$ cat config.mk
export PLATFORM = asap7
export DESIGN_NAME = usb_rx_packet_parser
export DESIGN_NICKNAME = d
export VERILOG_FILES = /design/src/rtl/usb_rx_packet_parser.sv
export SDC_FILE = /design/constraint.sdc
export NUM_CORES = 1
export LEC_CHECK = 0
export BUFFER_PORTS_ARGS = -buffer_cell BUFx2_ASAP7_75t_R
export CAP_MARGIN = 20
export CORE_ASPECT_RATIO = 0.9
export CORE_MARGIN = 1.5
export CORE_UTILIZATION = 30
export CORNER = TC
export CTS_CLUSTER_DIAMETER = 50
export DETAILED_ROUTE_END_ITERATION = 6
export PLACE_DENSITY_LB_ADDON = 0.3
export SYNTH_ARGS = -nofsm -noshare
export SYNTH_HDL_FRONTEND = slang
export SYNTH_SLANG_ARGS = --single-unit
$ cat constraint.sdc
# times in ps, capacitances in fF
create_clock -name clk -period 360 [get_ports clk]
set_input_delay 36 -clock clk [delete_from_list [all_inputs] [get_ports clk]]
set_output_delay 36 -clock clk [all_outputs]
set_load 2 [all_outputs]
$ cat src/rtl/usb_rx_packet_parser.sv
// USB receive packet parser: drains the receiver FIFO, checks and classifies the PID,
// extracts token fields and streams DATA payload with the trailing CRC16 stripped.
module usb_rx_packet_parser #(
   parameter int MAX_PAYLOAD = 64
) (
   input  logic       clk,
   input  logic       n_rst,
   input  logic [7:0] rx_r_data,
   input  logic       rx_empty,
   input  logic       rx_rcving,
   input  logic       rx_r_error,
   output logic       rx_r_enable,
   output logic [7:0] data_out,
   output logic       data_valid,
   input  logic       data_ready,
   output logic       pkt_done,
   output logic [3:0] pkt_pid,
   output logic [6:0] tok_addr,
   output logic [3:0] tok_endp,
   output logic [6:0] pay_len,
   output logic       pid_err,
   output logic       len_err,
   output logic       rx_err
);

   typedef enum logic [2:0] {IDLE, TOK1, TOK2, WEND, HS, DATA, DRAIN, DONE} state_t;

   state_t     state, state_nx;
   logic [7:0] h0, h1;
   logic [1:0] held;

   logic end_cond, pid_ok, stall, hs_accept;
   logic pid_take, tok1_take, tok2_take, shift_in, emit, set_len, set_rx;

   assign end_cond  = !rx_rcving && rx_empty;
   assign pid_ok    = (rx_r_data[7:4] == ~rx_r_data[3:0]) && (rx_r_data[1:0] != 2'b00);
   assign stall     = (held == 2'd2) && data_valid && !data_ready;
   assign hs_accept = data_valid && data_ready;
   assign pkt_done  = (state == DONE);

   always_ff @(posedge clk or negedge n_rst) begin
      if (!n_rst) state <= IDLE;
      else        state <= state_nx;
   end

   always_comb begin
      state_nx    = state;
      rx_r_enable = 1'b0;
      pid_take    = 1'b0;
      tok1_take   = 1'b0;
      tok2_take   = 1'b0;
      shift_in    = 1'b0;
      emit        = 1'b0;
      set_len     = 1'b0;
      set_rx      = 1'b0;
      case (state)
         IDLE: begin
            if (!rx_empty) begin
               rx_r_enable = 1'b1;
               pid_take    = 1'b1;
               if (rx_r_error) begin
                  set_rx   = 1'b1;
                  state_nx = DRAIN;
               end else if (!pid_ok) begin
                  state_nx = DRAIN;
               end else begin
                  case (rx_r_data[1:0])
                     2'b01:   state_nx = TOK1;
                     2'b11:   state_nx = DATA;
                     default: state_nx = HS;
                  endcase
               end
            end
         end
         TOK1, TOK2: begin
            if (rx_r_error) begin
               set_rx   = 1'b1;
               state_nx = DRAIN;
            end else if (!rx_empty) begin
               rx_r_enable = 1'b1;
               tok1_take   = (state == TOK1);
               tok2_take   = (state == TOK2);
               state_nx    = (state == TOK1) ? TOK2 : WEND;
            end else if (end_cond) begin
               // Truncated token: report it rather than waiting forever
               set_len  = 1'b1;
               state_nx = DONE;
            end
         end
         WEND, HS: begin
            if (rx_r_error) begin
               set_rx   = 1'b1;
               state_nx = DRAIN;
            end else if (!rx_empty) begin
               set_len  = 1'b1;
               state_nx = DRAIN;
            end else if (end_cond) begin
               state_nx = DONE;
            end
         end
         DATA: begin
            if (rx_r_error) begin
               set_rx   = 1'b1;
               state_nx = DRAIN;
            end else if (!rx_empty && !stall) begin
               rx_r_enable = 1'b1;
               if (held == 2'd2 && pay_len == 7'(MAX_PAYLOAD)) begin
                  set_len  = 1'b1;
                  state_nx = DRAIN;
               end else begin
                  shift_in = 1'b1;
                  emit     = (held == 2'd2);
               end
            end else if (end_cond && !data_valid) begin
               // h0/h1 now hold the CRC16 and are simply dropped
               set_len  = (held != 2'd2);
               state_nx = DONE;
            end
         end
         DRAIN: begin
            set_rx      = rx_r_error;
            rx_r_enable = !rx_empty;
            if (end_cond && !data_valid) state_nx = DONE;
         end
         DONE:    state_nx = IDLE;
         default: state_nx = IDLE;
      endcase
   end

   always_ff @(posedge clk or negedge n_rst) begin
      if (!n_rst) begin
         h0         <= 8'h00;
         h1         <= 8'h00;
         held       <= 2'd0;
         data_out   <= 8'h00;
         data_valid <= 1'b0;
         pkt_pid    <= 4'h0;
         tok_addr   <= 7'h00;
         tok_endp   <= 4'h0;
         pay_len    <= 7'd0;
         pid_err    <= 1'b0;
         len_err    <= 1'b0;
         rx_err     <= 1'b0;
      end else begin
         if (pid_take) begin
            pid_err  <= !pid_ok;
            len_err  <= 1'b0;
            rx_err   <= set_rx;
            pay_len  <= 7'd0;
            tok_addr <= 7'h00;
            tok_endp <= 4'h0;
            held     <= 2'd0;
            if (pid_ok) pkt_pid <= rx_r_data[3:0];
         end else begin
            if (set_len) len_err <= 1'b1;
            if (set_rx)  rx_err  <= 1'b1;
         end
         if (tok1_take) begin
            tok_addr    <= rx_r_data[6:0];
            tok_endp[0] <= rx_r_data[7];
         end
         if (tok2_take) tok_endp[3:1] <= rx_r_data[2:0];
         // Two-byte delay line keeps the last two bytes back as the CRC
         if (shift_in) begin
            case (held)
               2'd0: begin
                  h0   <= rx_r_data;
                  held <= 2'd1;
               end
               2'd1: begin
                  h1   <= rx_r_data;
                  held <= 2'd2;
               end
               default: begin
                  h0 <= h1;
                  h1 <= rx_r_data;
               end
            endcase
         end
         if (emit) begin
            data_out   <= h0;
            data_valid <= 1'b1;
            pay_len    <= pay_len + 7'd1;
         end else if (hs_accept) begin
            data_valid <= 1'b0;
         end
      end
   end

endmodule

==> impl_metrics.json, run 1 <==
{
  "cp_slowest_cell": "DFFASRHQNx1",
  "hold_violations": 0,
  "firstDrtPassIters": 5,
  "drt-total-wl_um": 955,
  "ys_seq_area_share_pct": 46.5,
  "synth.most_common_cell": "DFFASRHQNx1",
  "cts-root-buf": "BUFx4",
  "crit_start": "state[2]",
  "synth_top_area_share_pct": 46.5,
  "syn-mean-instance-area_um2": 0.139,
  "layout_setup_ws_ps": 22.6,
  "tns_ps": 0,
  "grt.overflow.total": 0,
  "status": "finished clean",
  "reg2reg_slack_ps": 54,
  "clkTransAtPathRegs_ps": 32,
  "min_from": "rx_r_data[4]",
  "antenna_left": 0,
  "holdPathStages": 2,
  "rsz0062_at_grt": "false",
  "place_ws_ps": 64.2,
  "netlist_top_cells_count": "DFFASRHQNx1 (55), INVx1 (53), AND3x1 (35), AO21x1 (31), NOR2x1 (18)",
  "grt_pass1_vias": 2993,
  "worstRegToRegCells": 6,
  "yosysWarnings": 1,
  "cts_buffers": 5,
  "drive_gt1_share_pct": 25.2,
  "syn-instance-count": 322,
  "hold_path.class": "in -> reg",
  "setup-violations-final": 0,
  "r2r_end": "h0[7]",
  "finClkSkew_ps": 5.38,
  "min_to": "tok_addr[4]",
  "min_period_ps": 337,
  "wl_per_cell_um": 1.88,
  "die_w_um": 15.9,
  "dieArea_um2": 232,
  "portBuffers": 49,
  "ctsHoldBuffers": 1,
  "postCtsSetupBuffers": 0,
  "grt_max_degree": 56,
  "critPathArrivalTime_ps": 301,
  "insertedDiodeCount": 0,
  "rows": 42,
  "slew-limit-headroom_pct": 21.5,
  "nets": 437,
  "fmax_mhz": 2960,
  "finalInstanceArea_um2": 53.7,
  "cts_buffer_depth": 2,
  "crit_fanout": 11,
  "track_usage_pct": 5.06,
  "worst_setup_path_start_kind": "flip-flop",
  "yosysTopAreaCell": "DFFASRHQNx1",
  "cts_tree": "done",
  "grt_pass1_wl_um": 1510,
  "cp-end-kind": "output pin",
  "initial_core_util_pct": 30.8,
  "netlist_area_um2": 44.9,
  "path_class": "reg -> out",
  "cap_viol_max_count": 0,
  "drtIter0Drc": 113,
  "synth-seq-cells": 55,
  "tightest_slew_ps": 251,
  "peakVddDrop_uv": 3300,
  "ys_types": 36,
  "area_growth_pct": 19.7,
  "crit_required_ps": 324,
  "min_period_over_period_pct": 93.7,
  "slew_violations": 0,
  "ioPinCount": 50,
  "drc_errors": 0,
  "core_um2": 146,
  "ctsResizeCount": 0,
  "clock_latency_ps": 62,
  "synth_area_leaders": "DFFASRHQNx1 (46%), AND3x1 (6.8%), AO21x1 (6.0%), INVx1 (5.2%), AOI21x1 (3.9%)",
  "p_per_area_nw_per_um2": 14000,
  "cts_max_level": 2,
  "r2r-start": "pay_len[4]",
  "vias": 3349,
  "crit_chain": "INVx1 > OA211x2 > OA21x2 > AO21x1 > BUFx2",
  "async_reset_ff_share_pct": 100,
  "viasPerCell": 6.59,
  "gp_congestion": 0.508,
  "fp.dieH_um": 14.6,
  "p_leak_nw": 38.3,
  "synthFlopType": "DFFASRHQNx1",
  "dp_hpwl_um": 701,
  "cp_slowest_stage_delay_ps": 91,
  "dpl-instance-area_um2": 52.5,
  "clock_sinks": 55
}
critical path: cells and delay by family, from the launching register on:
| family | cells | cell delay [ps] |
|---|---|---|
| compound gates | 3 | 86 |
| buf+inv | 2 | 61 |
| flops | 1 | 91 |
registers in the layout, summed over array words and instances, names as in the netlist, 2 cells and up:
register	flops
pkt_pid	4
state	3
held	2
tok_endp	4
pay_len	7
tok_addr	7
h1	8
data_out	8
h0	8
placed cells by master, fill, tap and decap left out:
cell type / instances
NOR3x1: 1
BUFx2: 51
AO31x2: 2
OR4x1: 6
INVx2: 1
TIEHIx1: 55
AO211x2: 1
AO33x2: 1
OR5x1: 3
AO22x1: 12
NOR2x1: 18
BUFx6f: 1
OAI22x1: 2
DFFASRHQNx1: 55
AOI211x1: 1
AO21x1: 31
AOI21x1: 15
AND4x1: 5
AND5x2: 1
OR2x2: 3
INVx1: 53
NAND2x1: 8
BUFx10: 3
XOR2x2: 1
AND2x2: 12
BUFx3: 5
AO221x1: 2
AO32x1: 4
BUFx4: 5
OA21x2: 10
AND3x1: 35
OA31x2: 1
OR3x1: 8
OAI21x1: 1
INVx3: 1
OA211x2: 5
AND5x1: 2
NAND2x2: 3
power by group:
group	switching, W	total, W	internal [W]
logic	0.000182	0.000336	0.000154
clock network	0.0000571	0.000117	0.0000601
registers	0.0000473	0.000300	0.000252
how the worst max path moves through the flow:
stage                             end  slack [ps]  cells after the start
after floorplan           data_out[6]          45                      6
after global placement          h0[7]          67                      6
after detailed placement        h0[7]          64                      6
after CTS                 rx_r_enable          22                      5
after global routing      rx_r_enable          10                      5
final                     rx_r_enable          23                      5
metrics by stage:
stage	hold slack, ps	cells	total power, W	util (%)
after global placement	57.9	498	0.000642	36.0
after floorplan	14.8	376	0.000570	-
after global routing	0.00858	508	0.000785	36.9
after detailed placement	57.7	498	0.000643	36.0
final	3.31	508	0.000753	36.9
after CTS	0.316	507	0.000759	36.8
metal layers:
metal / part of all wire, % / up-vias / GRT usage (%) / wire length, µm
M6: 0 / 0 / 0 / 0
M1: - / 1250 / - / -
M7: 0 / - / 0 / 0
M5: 3.0 / 0 / 1.34 / 29
M4: 8.7 / 34 / 1.82 / 83
M3: 48 / 196 / 9.65 / 458
M2: 40 / 1869 / 11.9 / 384
kinds of logic (layout without fill, tap and decap cells):
| family | count (synthesis) | in the layout | share of synthesized area, % |
|---|---|---|---|
| AO/OA/AOI/OAI | 88 | 88 | 22.4 |
| XOR/XNOR | 1 | 1 | 0.357 |
| buffers and inverters | 72 | 120 | 8.54 |
| flip-flops | 55 | 55 | 46.5 |
| other | 1 | 55 | 0.0975 |
| AND/OR/NAND/NOR | 105 | 105 | 22.2 |
layout make-up:
type,count,area [µm²]
multi-input combinational,194,20.1
timing repair buffer,57,4.30
tie,55,2.41
fill,709,92.0
tap,84,2.45
inverter,55,2.45
clock buffer,8,1.12
sequential,55,20.8
No activity file was read; power rests on OpenSTA's default activity.
==> run 2, diff against run 1 <==
--- a/config.mk
+++ b/config.mk
@@ -5,6 +5,7 @@
 export SDC_FILE = /design/constraint.sdc
 export NUM_CORES = 1
 export LEC_CHECK = 0
+export ABC_AREA = 1
 export BUFFER_PORTS_ARGS = -buffer_cell BUFx2_ASAP7_75t_R
 export CAP_MARGIN = 20
 export CORE_ASPECT_RATIO = 0.9
==> run 2 against run 1 <==
Against the previous run:
- flip-flop and latch count stayed put
- total power increased by 22%
- critical path depth increased by 4
- synthesized cell count rose by 6.2%
- utilization fell by 0.46 points
- sequential power is 11% higher
- die area up 6.0%
==> impl_metrics.json, run 2 <==
{
  "status": "finished clean",
  "switchingPower_w": 0.000383,
  "largestRegisters": "data_out x8, h0 x8, h1 x8",
  "p_leak_nw": 40.2,
  "cts_max_level": 2,
  "portBuffers": 49,
  "area_growth_pct": 19.6,
  "fillCellCount": 796,
  "cts_buffer_depth": 2,
  "r2r-start": "held[1]",
  "ioPinCount": 50,
  "firstDrtPassIters": 3,
  "crit_fanout": 6,
  "finalInstanceArea_um2": 57.7,
  "tightest_slew_ps": 247,
  "wl_per_cell_um": 1.74,
  "ys_types": 33,
  "cp_slowest_stage_delay_ps": 65,
  "cap_viol_max_count": 0,
  "cp_slowest_cell": "DFFASRHQNx1",
  "insertedDiodeCount": 0,
  "reg2reg_slack_ps": 20,
  "drc_errors": 0,
  "yosysWarnings": 1,
  "final_cell_mix": "DFFASRHQNx1 (55), TIEHIx1 (55), NAND2x1 (52), INVx1 (51), BUFx2 (51)",
  "slew-limit-headroom_pct": 23.0,
  "min_period_over_period_pct": 96.2,
  "cp_top_family": "buffers and inverters",
  "dp_hpwl_um": 726,
  "power_frac_comb_pct": 52.5,
  "crit_chain": "BUFx3 > INVx1 > NAND2x1 > INVx2 > NAND2x1 > INVx1 > AO21x1 > OR3x1 > BUFx2",
  "p_sw_share_pct": 41.8,
  "crit_start": "state[1]",
  "slew_violations": 0,
  "worstRegToRegCells": 10,
  "drive_gt1_share_pct": 26.8,
  "clock_sinks": 55,
  "synth_area_leaders": "DFFASRHQNx1 (43%), NAND2x1 (9.4%), OAI21x1 (9.4%), INVx1 (4.8%), NOR2x1 (3.6%)",
  "crit_end": "rx_r_enable",
  "hold_violations": 0,
  "dieArea_um2": 246,
  "ys_seq_area_share_pct": 43.2,
  "yosysTopAreaCell": "DFFASRHQNx1",
  "syn-mean-instance-area_um2": 0.141,
  "vias": 3185,
  "cts_tree": "done",
  "peakVddDrop_uv": 2830,
  "path_class": "reg -> out",
  "grt.overflow.total": 0,
  "clkTransAtPathRegs_ps": 28,
  "fmax_mhz": 2890,
  "fp.dieH_um": 15.0,
  "finClkSkew_ps": 3.46,
  "place_ws_ps": 15.2,
  "setup-violations-final": 0,
  "die_w_um": 16.4,
  "p_seq_share_pct": 36.3,
  "nets": 468,
  "hold_path.class": "in -> reg",
  "crit_required_ps": 324,
  "critPathArrivalTime_ps": 310,
  "synth.most_common_cell": "DFFASRHQNx1",
  "netlist_area_um2": 48.2,
  "core_um2": 158,
  "cp-end-kind": "output pin",
  "cp.depth": 9,
  "min_period_ps": 346,
  "grt_max_degree": 56,
  "synth-seq-cells": 55,
  "dpl-instance-area_um2": 55.8,
  "gp_congestion": 0.538,
  "cts-root-buf": "BUFx4",
  "track_usage_pct": 4.89,
  "synth_top_area_share_pct": 43.2,
  "clock_latency_ps": 60,
  "async_reset_ff_share_pct": 100,
  "synthFlopType": "DFFASRHQNx1",
  "grt_pass1_wl_um": 1550,
  "syn-instance-count": 342,
  "clkPwrFrac_pct": 11.2,
  "layout_setup_ws_ps": 13.6,
  "netlist_top_cells_count": "DFFASRHQNx1 (55), INVx1 (53), NAND2x1 (52), OAI21x1 (39), NOR2x1 (20)",
  "antenna_left": 0,
  "p_per_area_nw_per_um2": 15900,
  "r2r_end": "data_out[6]",
  "worst_setup_path_start_kind": "flip-flop",
  "cts_buffers": 5,
  "grt_pass1_vias": 3051,
  "initial_core_util_pct": 30.4,
  "viasPerCell": 5.87,
  "drtIter0Drc": 43,
  "p_int_w": 0.000532,
  "critPathBufInv": 5,
  "rows": 44,
  "drt-total-wl_um": 944
}
==> run 2: cell count changes after synthesis, moves of 6 or more <==
cell,previous run,this run
AO21x1,31,16
AND2x2,12,4
OR3x1,8,2
NOR2x2,0,6
AND3x1,35,8
NAND2x1,8,52
OAI21x1,1,39
OR4x1,6,0
==> run 2: layout make-up <==
cell class | count | area [µm²] | share of cell area, %
Clock buffer | 8 | 0.933 | 1.62
Inverter | 60 | 2.86 | 4.95
Multi-Input combinational cell | 211 | 23.0 | 39.9
Sequential cell | 55 | 20.8 | 36.1
Tap cell | 88 | 2.57 | 4.45
Tie cell | 55 | 2.41 | 4.17
Timing Repair Buffer | 66 | 5.04 | 8.75
==> run 2: power groups by stage <==
stage | Sequential (W) | Combinational (W) | Clock (W)
2_1_floorplan | 0.000335 | 0.000366 | 0
3_3_place_gp | 0.000341 | 0.000459 | 0
3_5_place_dp | 0.000342 | 0.000462 | 0
4_1_cts | 0.000333 | 0.000474 | 0.000106
5_1_grt | 0.000338 | 0.000511 | 0.000111
6_report | 0.000332 | 0.000480 | 0.000102
==> run 2: how the worst min path moves through the flow <==
stage | from | end | slack (ps) | cells after the start
after floorplan | n_rst | data_out[0] | 15 | 0
after global placement | h1[2] | h1[2] | 56 | 1
after detailed placement | h1[7] | h1[7] | 57 | 1
after CTS | rx_r_data[7] | h1[7] | 3 | 3
after global routing | rx_r_data[2] | tok_addr[2] | 2 | 2
final | rx_r_data[7] | h1[7] | 5 | 3
==> run 2: cells by family (layout without fill, tap and decap cells) <==
logic type      count (synthesis)  after routing  share of synthesized area (%)
compound gates                 92             92                           21.3
xor+xnor                        7              7                           2.33
buf+inv                        75            134                           8.95
flops                          55             55                           43.2
other cells                     1             55                         0.0907
simple gates                  112            112                           24.1
==> run 2: what timing repair did <==
action / CTS / global route
gates resized for setup: 1 / 1
pin swaps: 0 / 1
hold buffers: 1 / 0
endpoints found under the setup margin: 1 / 1
setup buffers: 3 / 7
endpoints found under the hold margin: 1 / 0
==> run 2: per-layer routing <==
metal | up-vias | global-route usage, % | wire [µm]
M1 | 1248 | - | -
M2 | 1767 | 11.6 | 406
M3 | 141 | 8.77 | 426
M4 | 29 | 1.96 | 76
M5 | 0 | 1.66 | 34
M6 | 0 | 0 | 0
M7 | - | 0 | 0
==> run 2: per-stage QoR <==
step	TNS (ps)	cells	util (%)	hold slack (ps)	power, W
after CTS	0	536	36.0	2.88	0.000913
after detailed placement	0	524	35.2	56.5	0.000804
after global placement	0	524	35.2	56.1	0.000800
after global routing	-4.46	543	36.4	2.28	0.000959
final	0	543	36.4	5.46	0.000915
after floorplan	0	396	-	14.8	0.000701
==> run 2: worst reg2reg max path, stage delays in order (launching register included) <==
cell and delay, ps:
DFFASRHQNx1 86, INVx2 25, NAND2x2 18, NOR2x2 17, INVx2 11, NOR2x2 15
NOR2x2 32, NAND2x2 38, BUFx3 47, NAND2x1 22, OAI21x1 10
==> run 3, diff against run 2 <==
--- a/config.mk
+++ b/config.mk
@@ -10,7 +10,7 @@
 export CAP_MARGIN = 20
 export CORE_ASPECT_RATIO = 0.9
 export CORE_MARGIN = 1.5
-export CORE_UTILIZATION = 30
+export CORE_UTILIZATION = 40
 export CORNER = TC
 export CTS_CLUSTER_DIAMETER = 50
 export DETAILED_ROUTE_END_ITERATION = 6
==> run 3 against run 2 <==
Against the previous run:
- utilization increased by 11 points
- clock skew increased by 0.66 ps
- via count decreased by 1.3%
- critical path type unchanged
==> impl_metrics.json, run 3 (synthesized netlist as in run 2, its figures left out) <==
{
  "cts_max_level": 2,
  "status": "finished clean",
  "final_cell_mix": "DFFASRHQNx1 (55), TIEHIx1 (55), INVx1 (53), NAND2x1 (52), BUFx2 (51)",
  "tns_ps": 0,
  "core_um2": 119,
  "crit_top_cell": "INVx1",
  "grt_pass1_wl_um": 1440,
  "cts_buffers": 5,
  "dieArea_um2": 196,
  "worst_setup_path_start_kind": "flip-flop",
  "drtIter0Drc": 69,
  "cp_slowest_stage_delay_ps": 70,
  "grt_pass1_vias": 2894,
  "drive_gt1_share_pct": 24.7,
  "cts_buffer_depth": 2,
  "slew_violations": 0,
  "dpl-instance-area_um2": 55.2,
  "firstDrtPassIters": 3,
  "dp_hpwl_um": 685,
  "tightest_slew_ps": 251,
  "clkTransAtPathRegs_ps": 29,
  "min_period_ps": 344,
  "ioPinCount": 50,
  "insertedDiodeCount": 0,
  "die_w_um": 14.6,
  "cts-root-buf": "BUFx4",
  "nets": 458,
  "grt_max_degree": 56,
  "crit_required_ps": 324,
  "cts_tree": "done",
  "rsz0062_at_grt": "false",
  "fmax_mhz": 2910,
  "largestRegisters": "data_out x8, h0 x8, h1 x8",
  "finClkSkew_ps": 4.12,
  "viasPerCell": 6.03,
  "cap_viol_max_count": 0,
  "clock_latency_ps": 59,
  "finalInstanceArea_um2": 56.4,
  "routed-wl-m4_um": 86,
  "setup-violations-final": 0,
  "ctsResizeCount": 0,
  "track_usage_pct": 5.66,
  "path_class": "reg -> out",
  "wl_per_cell_um": 1.69,
  "gp_congestion": 0.522,
  "rows": 38,
  "crit_fanout": 5,
  "critPathArrivalTime_ps": 308,
  "vias": 3144,
  "slew-limit-headroom_pct": 21.7,
  "p_leak_nw": 39.0,
  "antenna_left": 0,
  "area_growth_pct": 17.0,
  "cp_slowest_cell": "DFFASRHQNx1",
  "hold_violations": 0,
  "crit_chain": "INVx1 > NAND2x1 > INVx1 > NAND2x1 > INVx1 > AO21x1 > OR3x1 > BUFx2",
  "initial_core_util_pct": 40.7,
  "drt-total-wl_um": 878,
  "p_per_area_nw_per_um2": 15700,
  "peakVddDrop_uv": 2640,
  "grt.overflow.total": 0,
  "drc_errors": 0,
  "min_period_over_period_pct": 95.5,
  "cp-end-kind": "output pin",
  "wl_m3_um": 401,
  "hold_path.class": "in -> reg",
  "clock_sinks": 55,
  "drt-m2-wl_um": 367,
  "fp.dieH_um": 13.4,
  "portBuffers": 49
}
-- run 3: area by class of cell --
class	count	area, µm²
Sequential cell	55	20.8
Timing Repair Buffer	56	4.24
Clock buffer	8	0.860
Tap cell	76	2.22
Tie cell	55	2.41
Inverter	60	2.83
Fill cell	609	62.1
Multi-Input combinational cell	211	23.0
-- run 3: path summary, 6_finish.rpt --
| check | slack, ps | start | to | cells past startpoint |
|---|---|---|---|---|
| worst min register to register | 55 | h0[2] | data_out[2] | 1 |
| min in group asynchronous | 22 | n_rst | data_out[7] | 1 |
| worst max-delay path | 16 | state[1] | rx_r_enable | 8 |
| worst max register to register | 41 | state[0] | data_out[4] | 10 |
| max in group asynchronous | 288 | n_rst | state[2] | 1 |
| worst min-delay path | 2 | rx_r_data[6] | h1[6] | 3 |
-- run 3: stage by stage --
step	hold WS [ps]	cells	util [%]	setup slack (ps)	power [W]
floorplan	14.8	396	-	73.7	0.000701
global placement	56.0	509	46.6	43.5	0.000788
detailed placement	56.7	509	46.6	37.5	0.000792
CTS	2.21	520	47.5	3.77	0.000894
global route	0.531	521	47.6	3.59	0.000928
finish	1.78	521	47.6	16.1	0.000887
-- run 3: routing by layer --
metal | vias up | track usage, % | part of all wire, %
M6 | 0 | 0 | 0
M5 | 0 | 1.33 | 2.5
M4 | 27 | 2.41 | 9.8
M3 | 151 | 10.1 | 46
M1 | 1228 | - | -
M7 | - | 0 | 0
M2 | 1738 | 14.0 | 42
-- run 3: power breakdown --
| group | switching [W] | internal, W |
|---|---|---|
| logic | 0.000264 | 0.000191 |
| clock network | 0.0000545 | 0.0000424 |
| registers | 0.0000552 | 0.000279 |
| total | 0.000374 | 0.000513 |
-- run 3: worst max-delay path, delay by kind of cell, from the launching register on --
kind                   cells  cell delay (ps)
AOI/OAI and AO/OA          1               23
buffers and inverters      4               85
DFF                        1               70
and+or+nand+nor            3               71
-- run 3: timing repair --
| action | CTS | global route |
|---|---|---|
| setup buffers | 3 | 1 |
| setup endpoints to repair | 1 | 1 |
| hold buffers | 0 | 0 |
